--- config.mk ---
export PLATFORM = asap7
export DESIGN_NAME = shadow_dump_collector_flat
export DESIGN_NICKNAME = d
export VERILOG_FILES = /design/src/rtl/shadow_dump_collector_if.sv /design/src/rtl/shadow_dump_collector.sv /design/src/flat_wrapper.sv
export SDC_FILE = /design/constraint.sdc
export NUM_CORES = 1
export LEC_CHECK = 0
export ABC_AREA = 1
export BUFFER_PORTS_ARGS = -buffer_cell BUFx2_ASAP7_75t_R
export CORE_ASPECT_RATIO = 0.6
export CORE_MARGIN = 1.5
export CORE_UTILIZATION = 58
export CORNER = TC
export DETAILED_ROUTE_END_ITERATION = 7
export GPL_ROUTABILITY_DRIVEN = 0
export GPL_TIMING_DRIVEN = 0
export PLACE_DENSITY = 0.86
export RECOVER_POWER = 25
export SYNTH_ARGS = -nofsm -noshare
export SYNTH_HDL_FRONTEND = slang
export SYNTH_SLANG_ARGS = --single-unit
--- constraint.sdc ---
# times in ps, capacitances in fF
create_clock -name sh_clk -period 590 [get_ports sh_clk]
set_clock_uncertainty 15 [all_clocks]
set_input_delay 177 -clock sh_clk [delete_from_list [all_inputs] [get_ports sh_clk]]
set_output_delay 177 -clock sh_clk [all_outputs]
set_load 5 [all_outputs]
--- src/rtl/shadow_dump_collector_if.sv ---
// rtl/shadow_dump_collector_if.sv - chain dump bus and output word stream
interface shadow_dump_collector_if #(
  parameter int CHAINS = 64,
  parameter int WORD_W = 32,
  parameter int CID_W  = $clog2(CHAINS)
);
  logic [CHAINS-1:0] dump_en;
  logic [CHAINS-1:0] ch_out;
  logic [CHAINS-1:0] ch_out_vld;
  logic [CHAINS-1:0] ch_out_done;
  logic [WORD_W-1:0] out_data;
  logic [CID_W-1:0]  out_chain;
  logic              out_last;
  logic              out_valid;
  logic              out_ready;

  modport master (
    output dump_en,
    input  ch_out, ch_out_vld, ch_out_done,
    output out_data, out_chain, out_last, out_valid,
    input  out_ready
  );

  modport slave (
    input  dump_en,
    output ch_out, ch_out_vld, ch_out_done,
    input  out_data, out_chain, out_last, out_valid,
    output out_ready
  );
endinterface

--- src/rtl/shadow_dump_collector.sv ---
// rtl/shadow_dump_collector.sv - shadow chain dump receiver and word packer
module shadow_dump_collector #(
  parameter int CHAINS  = 64,
  parameter int WORD_W  = 32,
  parameter int TIMEOUT = 1024,
  parameter int CID_W   = $clog2(CHAINS)
) (
  input  logic                    sh_clk,
  input  logic                    sh_rst_l,
  input  logic                    start,
  input  logic [CHAINS-1:0]       chain_mask,
  output logic                    busy,
  output logic                    dump_done,
  output logic                    timeout_err,
  shadow_dump_collector_if.master bus
);
  localparam int WC_W = $clog2(WORD_W);
  localparam int IC_W = $clog2(TIMEOUT + 1);

  localparam logic [2:0] IDLE    = 3'd0;
  localparam logic [2:0] SEEK    = 3'd1;
  localparam logic [2:0] SHIFT   = 3'd2;
  localparam logic [2:0] FLUSH   = 3'd3;
  localparam logic [2:0] TRAILER = 3'd4;
  localparam logic [2:0] DRAIN   = 3'd5;

  logic [2:0]        state_q, state_d;
  logic [CHAINS-1:0] mask_q, mask_d;
  logic [CID_W-1:0]  sel_q, sel_d;
  logic [15:0]       bcnt_q, bcnt_d;
  logic [WC_W-1:0]   wcnt_q, wcnt_d;
  logic [WORD_W-1:0] sreg_q, sreg_d;
  logic [IC_W-1:0]   idle_q, idle_d;
  logic              tflag_q, tflag_d;
  logic              terr_q, terr_d;
  logic              done_q, done_d;
  logic [CHAINS-1:0] en_q, en_d;

  // Two-entry output FIFO; head entry drives the stream directly from flops.
  logic [WORD_W-1:0] fd_q [2];
  logic [CID_W-1:0]  fc_q [2];
  logic [1:0]        fl_q;
  logic              wr_ptr_q, rd_ptr_q;
  logic [1:0]        fcnt_q;

  logic              push, push_last, wr, pop, fifo_full;
  logic [WORD_W-1:0] push_data;
  logic              vld_take, done_in, bit_in, en_ok;
  logic [WORD_W-1:0] word_w;
  logic [31:0]       trailer;

  assign fifo_full = (fcnt_q == 2'd2);
  assign vld_take  = (state_q == SHIFT) && bus.ch_out_vld[sel_q];
  assign done_in   = (state_q == SHIFT) && bus.ch_out_done[sel_q];
  assign bit_in    = bus.ch_out[sel_q];
  assign trailer   = {15'd0, tflag_q, bcnt_q};
  assign wr        = push && !fifo_full;
  assign pop       = bus.out_valid && bus.out_ready;

  // Dump sequencer: chain walk, bit packing, flush/trailer emission, timeout.
  always_comb begin
    state_d   = state_q;
    mask_d    = mask_q;
    sel_d     = sel_q;
    bcnt_d    = bcnt_q;
    wcnt_d    = wcnt_q;
    sreg_d    = sreg_q;
    idle_d    = idle_q;
    tflag_d   = tflag_q;
    terr_d    = terr_q;
    done_d    = 1'b0;
    push      = 1'b0;
    push_last = 1'b0;
    push_data = '0;
    word_w    = sreg_q;
    case (state_q)
      IDLE: begin
        if (start) begin
          mask_d  = chain_mask;
          sel_d   = '0;
          terr_d  = 1'b0;
          state_d = SEEK;
        end
      end
      SEEK: begin
        if (mask_q[sel_q]) begin
          bcnt_d  = '0;
          wcnt_d  = '0;
          sreg_d  = '0;
          idle_d  = '0;
          tflag_d = 1'b0;
          state_d = SHIFT;
        end else if (sel_q == CID_W'(CHAINS - 1)) begin
          state_d = DRAIN;
        end else begin
          sel_d = sel_q + 1'b1;
        end
      end
      SHIFT: begin
        if (vld_take) begin
          word_w[wcnt_q] = bit_in;
          idle_d = '0;
          if (bcnt_q != 16'hFFFF) bcnt_d = bcnt_q + 16'd1;
          if (wcnt_q == WC_W'(WORD_W - 1)) begin
            push      = 1'b1;
            push_data = word_w;
            wcnt_d    = '0;
            sreg_d    = '0;
          end else begin
            wcnt_d = wcnt_q + 1'b1;
            sreg_d = word_w;
          end
        end
        // A bit arriving together with done has already been taken above.
        if (done_in) begin
          state_d = FLUSH;
        end else if (!vld_take) begin
          if (idle_q == IC_W'(TIMEOUT - 1)) begin
            terr_d  = 1'b1;
            tflag_d = 1'b1;
            state_d = FLUSH;
          end else begin
            idle_d = idle_q + 1'b1;
          end
        end
      end
      FLUSH: begin
        if (wcnt_q == '0) begin
          state_d = TRAILER;
        end else if (!fifo_full) begin
          push      = 1'b1;
          push_data = sreg_q;
          wcnt_d    = '0;
          sreg_d    = '0;
          state_d   = TRAILER;
        end
      end
      TRAILER: begin
        if (!fifo_full) begin
          push      = 1'b1;
          push_last = 1'b1;
          push_data = WORD_W'(trailer);
          if (sel_q == CID_W'(CHAINS - 1)) begin
            state_d = DRAIN;
          end else begin
            sel_d   = sel_q + 1'b1;
            state_d = SEEK;
          end
        end
      end
      DRAIN: begin
        if (fcnt_q == 2'd0) begin
          done_d  = 1'b1;
          state_d = IDLE;
        end
      end
      default: state_d = IDLE;
    endcase
  end

  // Shift enable: at most one bit in flight beyond what the FIFO can absorb.
  always_comb begin
    en_ok = (state_d == SHIFT) && !fifo_full &&
            !((fcnt_q != 2'd0) && (int'(wcnt_q) + int'(vld_take) >= WORD_W - 1));
    en_d  = '0;
    if (en_ok) en_d[sel_d] = 1'b1;
  end

  // Sequencer state registers.
  always_ff @(posedge sh_clk or negedge sh_rst_l) begin
    if (!sh_rst_l) begin
      state_q <= IDLE;
      mask_q  <= '0;
      sel_q   <= '0;
      bcnt_q  <= '0;
      wcnt_q  <= '0;
      sreg_q  <= '0;
      idle_q  <= '0;
      tflag_q <= 1'b0;
      terr_q  <= 1'b0;
      done_q  <= 1'b0;
      en_q    <= '0;
    end else begin
      state_q <= state_d;
      mask_q  <= mask_d;
      sel_q   <= sel_d;
      bcnt_q  <= bcnt_d;
      wcnt_q  <= wcnt_d;
      sreg_q  <= sreg_d;
      idle_q  <= idle_d;
      tflag_q <= tflag_d;
      terr_q  <= terr_d;
      done_q  <= done_d;
      en_q    <= en_d;
    end
  end

  // Output FIFO storage, pointers and occupancy.
  always_ff @(posedge sh_clk or negedge sh_rst_l) begin
    if (!sh_rst_l) begin
      for (int i = 0; i < 2; i++) begin
        fd_q[i] <= '0;
        fc_q[i] <= '0;
      end
      fl_q     <= '0;
      wr_ptr_q <= 1'b0;
      rd_ptr_q <= 1'b0;
      fcnt_q   <= 2'd0;
    end else begin
      if (wr) begin
        fd_q[wr_ptr_q] <= push_data;
        fc_q[wr_ptr_q] <= sel_q;
        fl_q[wr_ptr_q] <= push_last;
        wr_ptr_q       <= ~wr_ptr_q;
      end
      if (pop) rd_ptr_q <= ~rd_ptr_q;
      case ({wr, pop})
        2'b10:   fcnt_q <= fcnt_q + 2'd1;
        2'b01:   fcnt_q <= fcnt_q - 2'd1;
        default: fcnt_q <= fcnt_q;
      endcase
    end
  end

  assign bus.dump_en   = en_q;
  assign bus.out_valid = (fcnt_q != 2'd0);
  assign bus.out_data  = fd_q[rd_ptr_q];
  assign bus.out_chain = fc_q[rd_ptr_q];
  assign bus.out_last  = fl_q[rd_ptr_q];
  assign busy          = (state_q != IDLE) || done_q;
  assign dump_done     = done_q;
  assign timeout_err   = terr_q;
endmodule
--- src/flat_wrapper.sv ---
// flat-port wrapper written by rule: the top's interface ports become plain ports
module shadow_dump_collector_flat 
#(
  parameter int CHAINS  = 64,
  parameter int WORD_W  = 32,
  parameter int TIMEOUT = 1024,
  parameter int CID_W   = $clog2(CHAINS)
)
  (sh_clk, sh_rst_l, start, chain_mask, busy, dump_done, timeout_err, bus_dump_en, bus_ch_out, bus_ch_out_vld, bus_ch_out_done, bus_out_data, bus_out_chain, bus_out_last, bus_out_valid, bus_out_ready);
  shadow_dump_collector_if #(.CHAINS(CHAINS), .WORD_W(WORD_W), .CID_W(CID_W)) bus_i ();
  input  logic sh_clk;
  input  logic sh_rst_l;
  input  logic start;
  input  logic [CHAINS-1:0] chain_mask;
  output logic busy;
  output logic dump_done;
  output logic timeout_err;
  output wire logic [$bits(bus_i.dump_en)-1:0] bus_dump_en;
  input wire logic [$bits(bus_i.ch_out)-1:0] bus_ch_out;
  input wire logic [$bits(bus_i.ch_out_vld)-1:0] bus_ch_out_vld;
  input wire logic [$bits(bus_i.ch_out_done)-1:0] bus_ch_out_done;
  output wire logic [$bits(bus_i.out_data)-1:0] bus_out_data;
  output wire logic [$bits(bus_i.out_chain)-1:0] bus_out_chain;
  output wire logic [$bits(bus_i.out_last)-1:0] bus_out_last;
  output wire logic [$bits(bus_i.out_valid)-1:0] bus_out_valid;
  input wire logic [$bits(bus_i.out_ready)-1:0] bus_out_ready;
  assign bus_dump_en = bus_i.dump_en;
  assign bus_i.ch_out = bus_ch_out;
  assign bus_i.ch_out_vld = bus_ch_out_vld;
  assign bus_i.ch_out_done = bus_ch_out_done;
  assign bus_out_data = bus_i.out_data;
  assign bus_out_chain = bus_i.out_chain;
  assign bus_out_last = bus_i.out_last;
  assign bus_out_valid = bus_i.out_valid;
  assign bus_i.out_ready = bus_out_ready;
  shadow_dump_collector #(.CHAINS(CHAINS), .WORD_W(WORD_W), .TIMEOUT(TIMEOUT), .CID_W(CID_W)) u_core (.sh_clk(sh_clk), .sh_rst_l(sh_rst_l), .start(start), .chain_mask(chain_mask), .busy(busy), .dump_done(dump_done), .timeout_err(timeout_err), .bus(bus_i));
endmodule
## Word level (Yosys, flattened, before mapping)

Cells that the tools add are included.

| storage, ports and cells | value |
|---|---|
| flip-flop bits (word level) | 286 |
| input port bits | 260 |
| output and inout port bits | 107 |
| logic and storage cells | 185 |

| operators by class | value |
|---|---|
| add/sub/neg operators | 7 |
| $lt $le $gt $ge | 12 |
| eq/ne operators | 22 |
| mux-type cells | 92 |
| bitwise logic cells | 4 |
| reductions and logical operators | 29 |

Operators by type and width:

| kind | count |
|---|---|
| 2-to-1 mux 32 bit | 13 |
| one-hot mux 32 bit (3 select lines) | 2 |
| bitwise mux 64 bit | 1 |
| 2-to-1 mux 64 bit | 1 |
| 2-to-1 mux 11 bit | 5 |
| 2-to-1 mux 16 bit | 3 |
| 2-to-1 mux 6 bit | 8 |
| 2-to-1 mux 3 bit | 11 |
| bitwise mux 32 bit | 1 |
| demux 32 bit (select 1 bit) | 1 |
| >= comparator 32 x 6 -> 1 bit (second input constant) | 1 |
| one-hot mux 16 bit (2 select lines) | 1 |
| 2-to-1 mux 5 bit | 5 |
| binary-select mux 1 bit (select 6 bit) | 4 |
| one-hot mux 11 bit (2 select lines) | 1 |
| 2-to-1 mux 1 bit | 21 |
| one-hot mux 3 bit (6 select lines) | 1 |
| one-hot mux 6 bit (3 select lines) | 1 |
| 2-to-1 mux 17 bit | 1 |
| adder 16 x 1 -> 16 bit (second input constant) | 1 |
| inequality test 16 bit (second input constant) | 1 |
| one-hot mux 5 bit (3 select lines) | 1 |
| AND reduction 5 bit | 3 |
| < comparator 6 x 7 -> 1 bit (second input constant) | 2 |
| other kinds (44) | 76 |

## Logic depth before layout (Yosys ltp)

Gate-level depths: netlist (run 1).

| depth | value |
|---|---|
| word-level depth | 10 |
| gate-level depth with buffers | 19 |

## Worst setup path before layout (run 1)

OpenSTA, ideal clock, no wires.

| timing | value |
|---|---|
| kind | input to register |
| start | input bus_ch_out_vld[49] |
| end | register u_core.sreg_q[10] |
| library setup time | 25.5 ps |
| arrival | 435.6 ps |
| data required time | 549.5 ps |
| path slack | 113.9 ps |
| stages on the path | 13 |
| path buffers | 1 |
| path through | OAI21x1 > AOI21x1 > OAI21x1 > AOI21x1 > OAI21x1 > AOI21x1 > NOR2x1 > NAND2x1 > INVx1 > NOR2x2 > BUFx2 > NOR2x1 > AOI21x1 |

| on the way | value |
|---|---|
| cells in the longest elaborated chain, start to end | 5 |

RTL lines:

| item | RTL line | source |
|---|---|---|
| from (decl) | flat_wrapper.sv:20 | `input wire logic [$bits(bus_i.ch_out_vld)-1:0] bus_ch_out_vld;` |
| binary-select mux 1 bit (select 6 bit) | shadow_dump_collector.sv:53 | `assign vld_take = (state_q == SHIFT) && bus.ch_out_vld[sel_q];` |
| 2-to-1 mux 1 bit (not written as such) | shadow_dump_collector.sv:53 |  |
| logical AND 1 bit | shadow_dump_collector.sv:53 |  |
| inequality test 2 x 1 -> 1 bit (no line) | -- |  |
| AND reduction 5 bit (no line) | -- |  |
| to (signal assigned) | shadow_dump_collector.sv:189 | `sreg_q <= sreg_d;` |
| to (decl) | shadow_dump_collector.sv:32 | `logic [WORD_W-1:0] sreg_q, sreg_d;` |

No other way between the ends. The select of a mux whose other input is x is not followed.
A chain may end at the register's enable or synchronous reset.

## Worst setup path after layout (run 1)

| timing | value |
|---|---|
| start | register u_core.sel_q[2] |
| end | register u_core.fd_q[26] in the netlist's numbering |

| on the way | value |
|---|---|
| cells in the longest elaborated chain, start to end | 7 |

RTL lines:

| item | RTL line | source |
|---|---|---|
| from (decl) | shadow_dump_collector.sv:29 | `logic [CID_W-1:0] sel_q, sel_d;` |
| from (signal assigned) | shadow_dump_collector.sv:186 | `sel_q <= sel_d;` |
| binary-select mux 1 bit (select 6 bit) | shadow_dump_collector.sv:55 | `assign bit_in = bus.ch_out[sel_q];` |
| 2-to-1 mux 1 bit (not written as such) | shadow_dump_collector.sv:55 |  |
| bitwise mux 32 bit | shadow_dump_collector.sv:101 | `word_w[wcnt_q] = bit_in;` |
| 2-to-1 mux 32 bit | shadow_dump_collector.sv:104 | `if (wcnt_q == WC_W'(WORD_W - 1)) begin` |
| 2-to-1 mux 32 bit | shadow_dump_collector.sv:100 | `if (vld_take) begin` |
| one-hot mux 32 bit (3 select lines) | shadow_dump_collector.sv:76 | `case (state_q)` |
| bitwise mux 64 bit | shadow_dump_collector.sv:211 | `fd_q[wr_ptr_q] <= push_data;` |
| to (signal, indexed assignment) | shadow_dump_collector.sv:211 |  |
| to (decl) | shadow_dump_collector.sv:40 | `logic [WORD_W-1:0] fd_q [2];` |

Several ways; a longest one is shown, not always the timed one. The select of a mux whose other input is x is not followed.

==> results of run 1 <==
worst max-delay path, stage by stage (launching register included):
cell,delay [ps]
DFFASRHQNx1,56
BUFx2,32
INVx2,29
BUFx4f,39
BUFx2,56
BUFx3,50
OA21x2,30
OAI21x1,13
AOI21x1,21
OAI21x1,13
NAND2x1,34
BUFx2,52
AOI21x1,21
OAI21x1,28
NAND2x1,17
NAND2x1,14
synth_stat cells:
master / number
OA211x2: 1
AND4x1: 3
DFFASRHQNx1: 286
BUFx12f: 8
OR4x1: 2
AO22x1: 1
OAI22x1: 2
NAND2x1: 363
INVx1: 299
AND2x4: 1
AND3x1: 56
AOI22x1: 19
OR2x2: 2
TIEHIx1: 1
BUFx2: 87
INVx2: 3
OR3x1: 16
BUFx5: 1
NAND3x1: 10
OA21x2: 85
BUFx3: 28
BUFx6f: 11
XNOR2x2: 1
INVx4: 2
NOR2x2: 2
NAND2x2: 7
OAI21x1: 208
AO21x1: 166
BUFx4f: 13
XOR2x2: 14
AND2x2: 40
AOI21x1: 209
NAND3x2: 2
NOR3x1: 67
NOR2x1: 231
flip-flops by register name (all words and copies together), names as in the netlist, 2 cells and up:
signal,count
u_core.fc_q,12
u_core.mask_q,64
u_core.wcnt_q,5
u_core.fl_q,2
u_core.state_q,3
u_core.bus.dump_en,64
u_core.sreg_q,32
u_core.sel_q,6
u_core.bcnt_q,16
u_core.fd_q,64
u_core.fcnt_q,2
u_core.idle_q,11
routing by layer:
layer / GRT usage / up-vias
M6: 0 / 0
M7: 0 / -
M4: 0.0638 / 320
M5: 0.0333 / 4
M1: - / 8227
M2: 0.331 / 12400
M3: 0.267 / 2189
final cells by class:
| class | instances | area, um2 |
|---|---|---|
| tie cells | 286 | 12.5 |
| plain buffers | 148 | 14.1 |
| clock inverters | 7 | 0.875 |
| well taps | 158 | 4.61 |
| inverters | 304 | 13.4 |
| fillers | 2548 | 150 |
| multi-input cells | 1508 | 154 |
| repair buffers | 369 | 26.9 |
| flip-flops and latches | 286 | 108 |
| clock buffers | 21 | 5.54 |
cell families after synthesis:
logic type | Yosys count | share of synthesized area
AOI/OAI and AO/OA | 691 | 0.259
xor gates and xnor gates | 15 | 0.00828
buffers and inverters | 452 | 0.0949
DFF | 286 | 0.373
other | 1 | 0.000151
and+or+nand+nor | 802 | 0.265
worst max-delay path by stage:
stage	endpoint	slack (ps)	cells after the start
2_1_floorplan	u_core.sreg_q[10]	114	13
3_3_place_gp	u_core.bus.dump_en[44]	-143	1
3_5_place_dp	u_core.fd_q[58]	25	14
4_1_cts	u_core.fd_q[26]	44	15
5_1_grt	u_core.fd_q[58]	18	18
6_report	u_core.fd_q[26]	29	15
power by group:
group	switching (uW)	internal, uW
Clock	211	203
Sequential	127	690
Combinational	1390	737
Total	1730	1630
through the flow:
stage | cells | hold slack, ps
after global placement | 3056 | 40.3
after global routing | 3087 | 42.3
after floorplan | 2532 | 38.5
after CTS | 3087 | 40.7
final | 3087 | 39.9
after detailed placement | 3059 | 41.2
==> summary.txt, run 1 <==
Outcome
  – Status: finished, violations left
  – Failing checks: slew limit

Global route
  – Largest net degree at the start of global routing: 86
  – GRT Util Overall: 0.141
  – Overflow after GRT: 0
  – First-pass GRT wire length: 11.7 mm
  – Number of global-route vias before repair: 21100

Yosys
  – Post-synth top area cell: DFFASRHQNx1
  – Seq/Total Area, Yosys: 0.373
  – Yosys reg bits: 286
  – Top-area cell type share of the netlist area: 0.373
  – Synth unique cells: 35
  – YS warnings: 1
  – Area contributors post-synth: DFFASRHQNx1 37%, NAND2x1 11%, AOI21x1 8.4%
  – Syn Area/Cell: 0.129 um2
  – Area of the mapped netlist: 290 um2
  – Gate Count Post-Synth: 2247

Finish
  – Most frequent cells in the layout: 458 x BUFx2, 363 x NAND2x1, 299 x INVx1
  – Layout Utilization: 0.695
  – Inserted Diodes: 0
  – Final #Nets: 3179
  – Final instance area: 341 um2
  – Commonest non-fill, non-tap cell in the layout: BUFx2
  – Area Overhead vs Synth: 17.4%
  – Share of cells above drive strength 1: 0.241

Drt
  – Routed Wire Length: 7.80 mm
  – DR WL M4: 1.35 mm
  – Top Layer Used: M6
  – Final ANT Viol Nets: 0
  – Drt pass-1 iters: 4
  – DRT M2 WL: 2.56 mm
  – Via-to-Cell Ratio: 7.49
  – Vias post-DR: 23100
  – WL/cell: 2.53 um
  – DRT iter0 DRCs: 442
  – DR WL M3: 3.51 mm
  – DRC: 0

Hold path
  – HP Class: flip-flop to flip-flop
  – Hold EP: u_core.fl_q[0]
  – Hold path cells: 1
  – Hold path start: u_core.fl_q[0]

STA
  – Setup TNS: 0 ps
  – Fin worst setup slack: 28.8 ps
  – Final hold violations: 0
  – RSZ-0062 raised after global routing: false
  – Final setup viols: 0
  – Final Cycle Share: 0.951
  – Worst-Margin Slew: 518 ps
  – Min Tclk post-route: 561 ps
  – Fin. max-slew vios: 204
  – Fmax: 1780 MHz
  – Slew margin rel.: -0.618

Clock tree
  – Cts hold-fix bufs: 0
  – Postcts setup bufs: 0
  – Cts repair resizes: 0
  – Clk Latency, worst-skew pair: 89 ps
  – TritonCTS Buffers: 16
  – Clk sink count: 286
  – Clock transition at the registers of the reported paths: 19 ps
  – CTS tree: done
  – H-tree depth: 1
  – Clock Tree Root: BUFx8
  – Worst-case clock buffer depth: 3

Critical path
  – Crit start category: flip-flop
  – Worst R2R Start: u_core.sel_q[2]
  – WP data required: 643 ps
  – FF-to-FF path depth: 15
  – Crit path launch: u_core.sel_q[2]
  – Internal reg-to-reg setup slack: 29 ps
  – WS Path Type: flip-flop to flip-flop
  – Setup crit end kind: flip-flop
  – Reg2Reg Capture Point: u_core.fd_q[26]
  – CP max FO: 10
  – Crit path DAT: 614 ps

Floorplanning
  – Die height: 20.3 um
  – # rows: 63
  – Core area: 491 um2
  – Die area: 648 um2
  – DIE WIDTH: 31.9 um
  – Initial Utilization: 0.592
  – # IOs: 367

Placement
  – Buffers on Ports: 366
  – Placed cell areas: 336 um2
  – Place WS: 24.7 ps
  – Post-detail-place hpwl: 6.24 mm

Power and ir drop
  – Lkg Pwr: 0.242 uW
  – Worst VDD drop: 5.07 mV
  – Total power: 3360 uW
  – PwrDens: 9860 mW/mm2

Flow run
  – Max-Cap Viols: 0
Note: power is estimated with default switching activity, not from simulation.
==> inputs of run 2 (changes only) <==
--- a/config.mk
+++ b/config.mk
@@ -7,7 +7,6 @@
 export LEC_CHECK = 0
 export ABC_AREA = 1
 export BUFFER_PORTS_ARGS = -buffer_cell BUFx2_ASAP7_75t_R
-export CORE_ASPECT_RATIO = 0.6
 export CORE_MARGIN = 1.5
 export CORE_UTILIZATION = 58
 export CORNER = TC
==> summary.txt, run 2 (synthesis gave the netlist of run 1 again) <==
Critical path
  – Slowest stage delay, CP: 56 ps (about the same)
  – Worst R2R Start: u_core.sel_q[2]
  – WP data required: 640 ps (-2 ps)
  – Reg2Reg Capture Point: u_core.fd_q[16]
  – Setup crit end kind: flip-flop
  – WS Path Type: flip-flop to flip-flop
  – Internal reg-to-reg setup slack: 35 ps (+6 ps)
  – Crit start category: flip-flop
  – FF-to-FF path depth: 15 (unchanged)
  – Crit path DAT: 606 ps (-8 ps)
  – Crit-path cells: BUFx2 > INVx2 > BUFx4f > BUFx2 > BUFx3 > OAI21x1 > AO21x1 > AOI21x1 > OAI21x1 > NAND2x1 > BUFx2 > AOI21x1 > OAI21x1 > NAND2x1 > NAND2x1
  – CP max FO: 10 (unchanged)
  – Critical-path top delay cell: BUFx2

Finish
  – Sequential cell area: 108 um2 (unchanged)
  – Final instance area: 341 um2 (+0.19%)
  – Post-Layout Cell Count: 3095 (+0.26%)
  – Inserted Diodes: 0 (unchanged)
  – Area occupied by multi-input gates: 154 um2 (unchanged)
  – Layout Utilization: 0.690 (-0.00494)
  – Final #Nets: 3181 (+0.063%)
  – Fillers: 2550 (+0.078%)
  – Most frequent cells in the layout: 460 x BUFx2, 363 x NAND2x1, 299 x INVx1
  – Commonest non-fill, non-tap cell in the layout: BUFx2
  – Area Overhead vs Synth: 17.6%
  – Share of cells above drive strength 1: 0.241 (+0.000518)

STA
  – Final setup viols: 0 (unchanged)
  – RSZ-0062 raised after global routing: false
  – Fin worst setup slack: 34.6 ps (+5.82 ps)
  – Final hold violations: 0 (unchanged)
  – Worst-Margin Slew: 469 ps (-49.0 ps)
  – Final Cycle Share: 0.941 (-0.00986)
  – Fin. max-slew vios: 179 (-12%)
  – Min Tclk post-route: 555 ps (-5.82 ps)
  – Slew margin rel.: -0.464 (+0.153)
  – Fmax: 1800 MHz (+1.0%)

Power and ir drop
  – Internal Dissipation: 1660 uW (+1.9%)
  – Sequential Power Share: 0.244 (about the same)
  – Switch Pwr: 1690 uW (-2.3%)
  – Lkg Pwr: 0.244 uW (+0.44%)
  – Sw Ratio: 0.504 (-0.0104)
  – Total power: 3350 uW (-0.27%)
  – Worst VDD drop: 4.22 mV (-17%)
  – Comb power frac: 0.625 (-0.008)
  – PwrDens: 9810 mW/mm2 (-0.46%)
  – Clock Power Share: 0.130 (+0.007)

Clock tree
  – H-tree depth: 1 (unchanged)
  – Cts repair resizes: 0 (unchanged)
  – Clk Latency, worst-skew pair: 94 ps (+6 ps)
  – Clock transition at the registers of the reported paths: 16 ps (-3 ps)
  – CTS tree: done
  – Clk sink count: 286 (unchanged)
  – Cts hold-fix bufs: 0 (unchanged)
  – Worst-case clock buffer depth: 3 (unchanged)
  – Postcts setup bufs: 0 (unchanged)
  – TritonCTS Buffers: 18 (+2)
  – Clock Tree Root: BUFx8

Drt
  – DRT M2 WL: 2.26 mm (-12%)
  – DRC: 0 (unchanged)
  – WL/cell: 2.33 um (-7.9%)
  – Final ANT Viol Nets: 0 (unchanged)
  – Routed Wire Length: 7.21 mm (-7.6%)
  – DR WL M3: 3.76 mm (+7.1%)
  – DR WL M4: 965 um (-28%)
  – Drt pass-1 iters: 5 (+1)
  – Via-to-Cell Ratio: 7.11 (-5.1%)
  – Vias post-DR: 22000 (-4.8%)
  – DRT iter0 DRCs: 351 (-21%)

Floorplanning
  – Die height: 25.4 um (+25%)
  – DIE WIDTH: 25.4 um (-20%)
  – # rows: 82 (+30%)
  – Die area: 644 um2 (-0.68%)
  – Initial Utilization: 0.587 (-0.00534)
  – # IOs: 367 (unchanged)
  – Core area: 495 um2 (+0.91%)

Global route
  – GRT Util Overall: 0.133 (-0.00799)
  – First-pass GRT wire length: 11.2 mm (-4.4%)
  – Overflow after GRT: 0 (unchanged)
  – GR Util M4: 0.0481 (-0.0157)
  – Number of global-route vias before repair: 21000 (-0.55%)
  – M2 usage: 0.280 (-0.0512)
  – Largest net degree at the start of global routing: 95 (+10%)
  – GRT Max-Usage Layer: M3
  – GRT M3 Usage: 0.295 (+0.0275)

Outcome
  – Status: finished, violations left
  – Failing checks: slew limit

Placement
  – Placed cell areas: 336 um2 (about the same)
  – Placed cell count: 3065 (+0.20%)
  – Post-detail-place hpwl: 5.78 mm (-7.4%)
  – Place WS: 39.4 ps (+14.7 ps)
  – Buffers on Ports: 366 (unchanged)

Hold path
  – Hold path start: u_core.fl_q[0]
  – Hold path cells: 1 (unchanged)
  – HP Class: flip-flop to flip-flop
  – Hold EP: u_core.fl_q[0]

Flow run
  – Max-Cap Viols: 0 (unchanged)
## run 2: cell types whose count changed in the layout (fill, tap and decap cells not counted)
cell,change
CKINVDCx5p33,-1
BUFx3,+1
BUFx16f,+2
INVx4,-2
BUFx2,+2
BUFx8,+1
INVx3,-1
## run 2: metal layers
metal,share of wire,vias up
M7,0,-
M6,0.00028,0
M5,0.030,5
M4,0.13,243
M3,0.52,1635
M2,0.31,11900
M1,-,8232
## run 2: power groups by stage
stage	clock network [uW]	registers, uW	logic (uW)
after floorplan	0	810	1770
after global placement	0	827	2050
after detailed placement	0	828	2090
after CTS	437	818	2090
after global routing	453	827	2180
final	437	818	2100
## run 2: area by class of cell
cell class / count / area share
Tap cell: 164 / 0.0140
Tie cell: 286 / 0.0366
Clock buffer: 27 / 0.0193
Sequential cell: 286 / 0.318
Clock inverter: 3 / 0.000897
Multi-Input combinational cell: 1508 / 0.452
Inverter: 304 / 0.0393
Timing Repair Buffer: 369 / 0.0788
Buffer: 148 / 0.0414
## run 2: worst max-delay path: cells and delay by family, from the launching register on
kind	cells	cell delay [ps]
flip-flops	1	55
buffers and inverters	6	250
AO/OA/AOI/OAI	6	117
AND/OR/NAND/NOR	3	73
## run 2: how the worst max path moves through the flow
stage	startpoint	to	slack, ps	cells after the start
2_1_floorplan	bus_ch_out_vld[49]	u_core.sreg_q[10]	114	13
3_3_place_gp	sh_rst_l	u_core.mask_q[43]	-129	1
3_5_place_dp	bus_ch_out_vld[18]	u_core.fd_q[32]	39	14
4_1_cts	u_core.sel_q[2]	u_core.fd_q[3]	45	15
5_1_grt	u_core.sel_q[2]	u_core.fd_q[45]	23	15
6_report	u_core.sel_q[2]	u_core.fd_q[16]	35	15
## run 2: per-stage QoR
stage | hold WS, ps | TNS (ps)
4_1_cts | 40.5 | 0
5_1_grt | 42.8 | 0
6_report | 40.8 | 0
3_3_place_gp | 40.1 | -30241
2_1_floorplan | 38.5 | 0
3_5_place_dp | 41.0 | 0
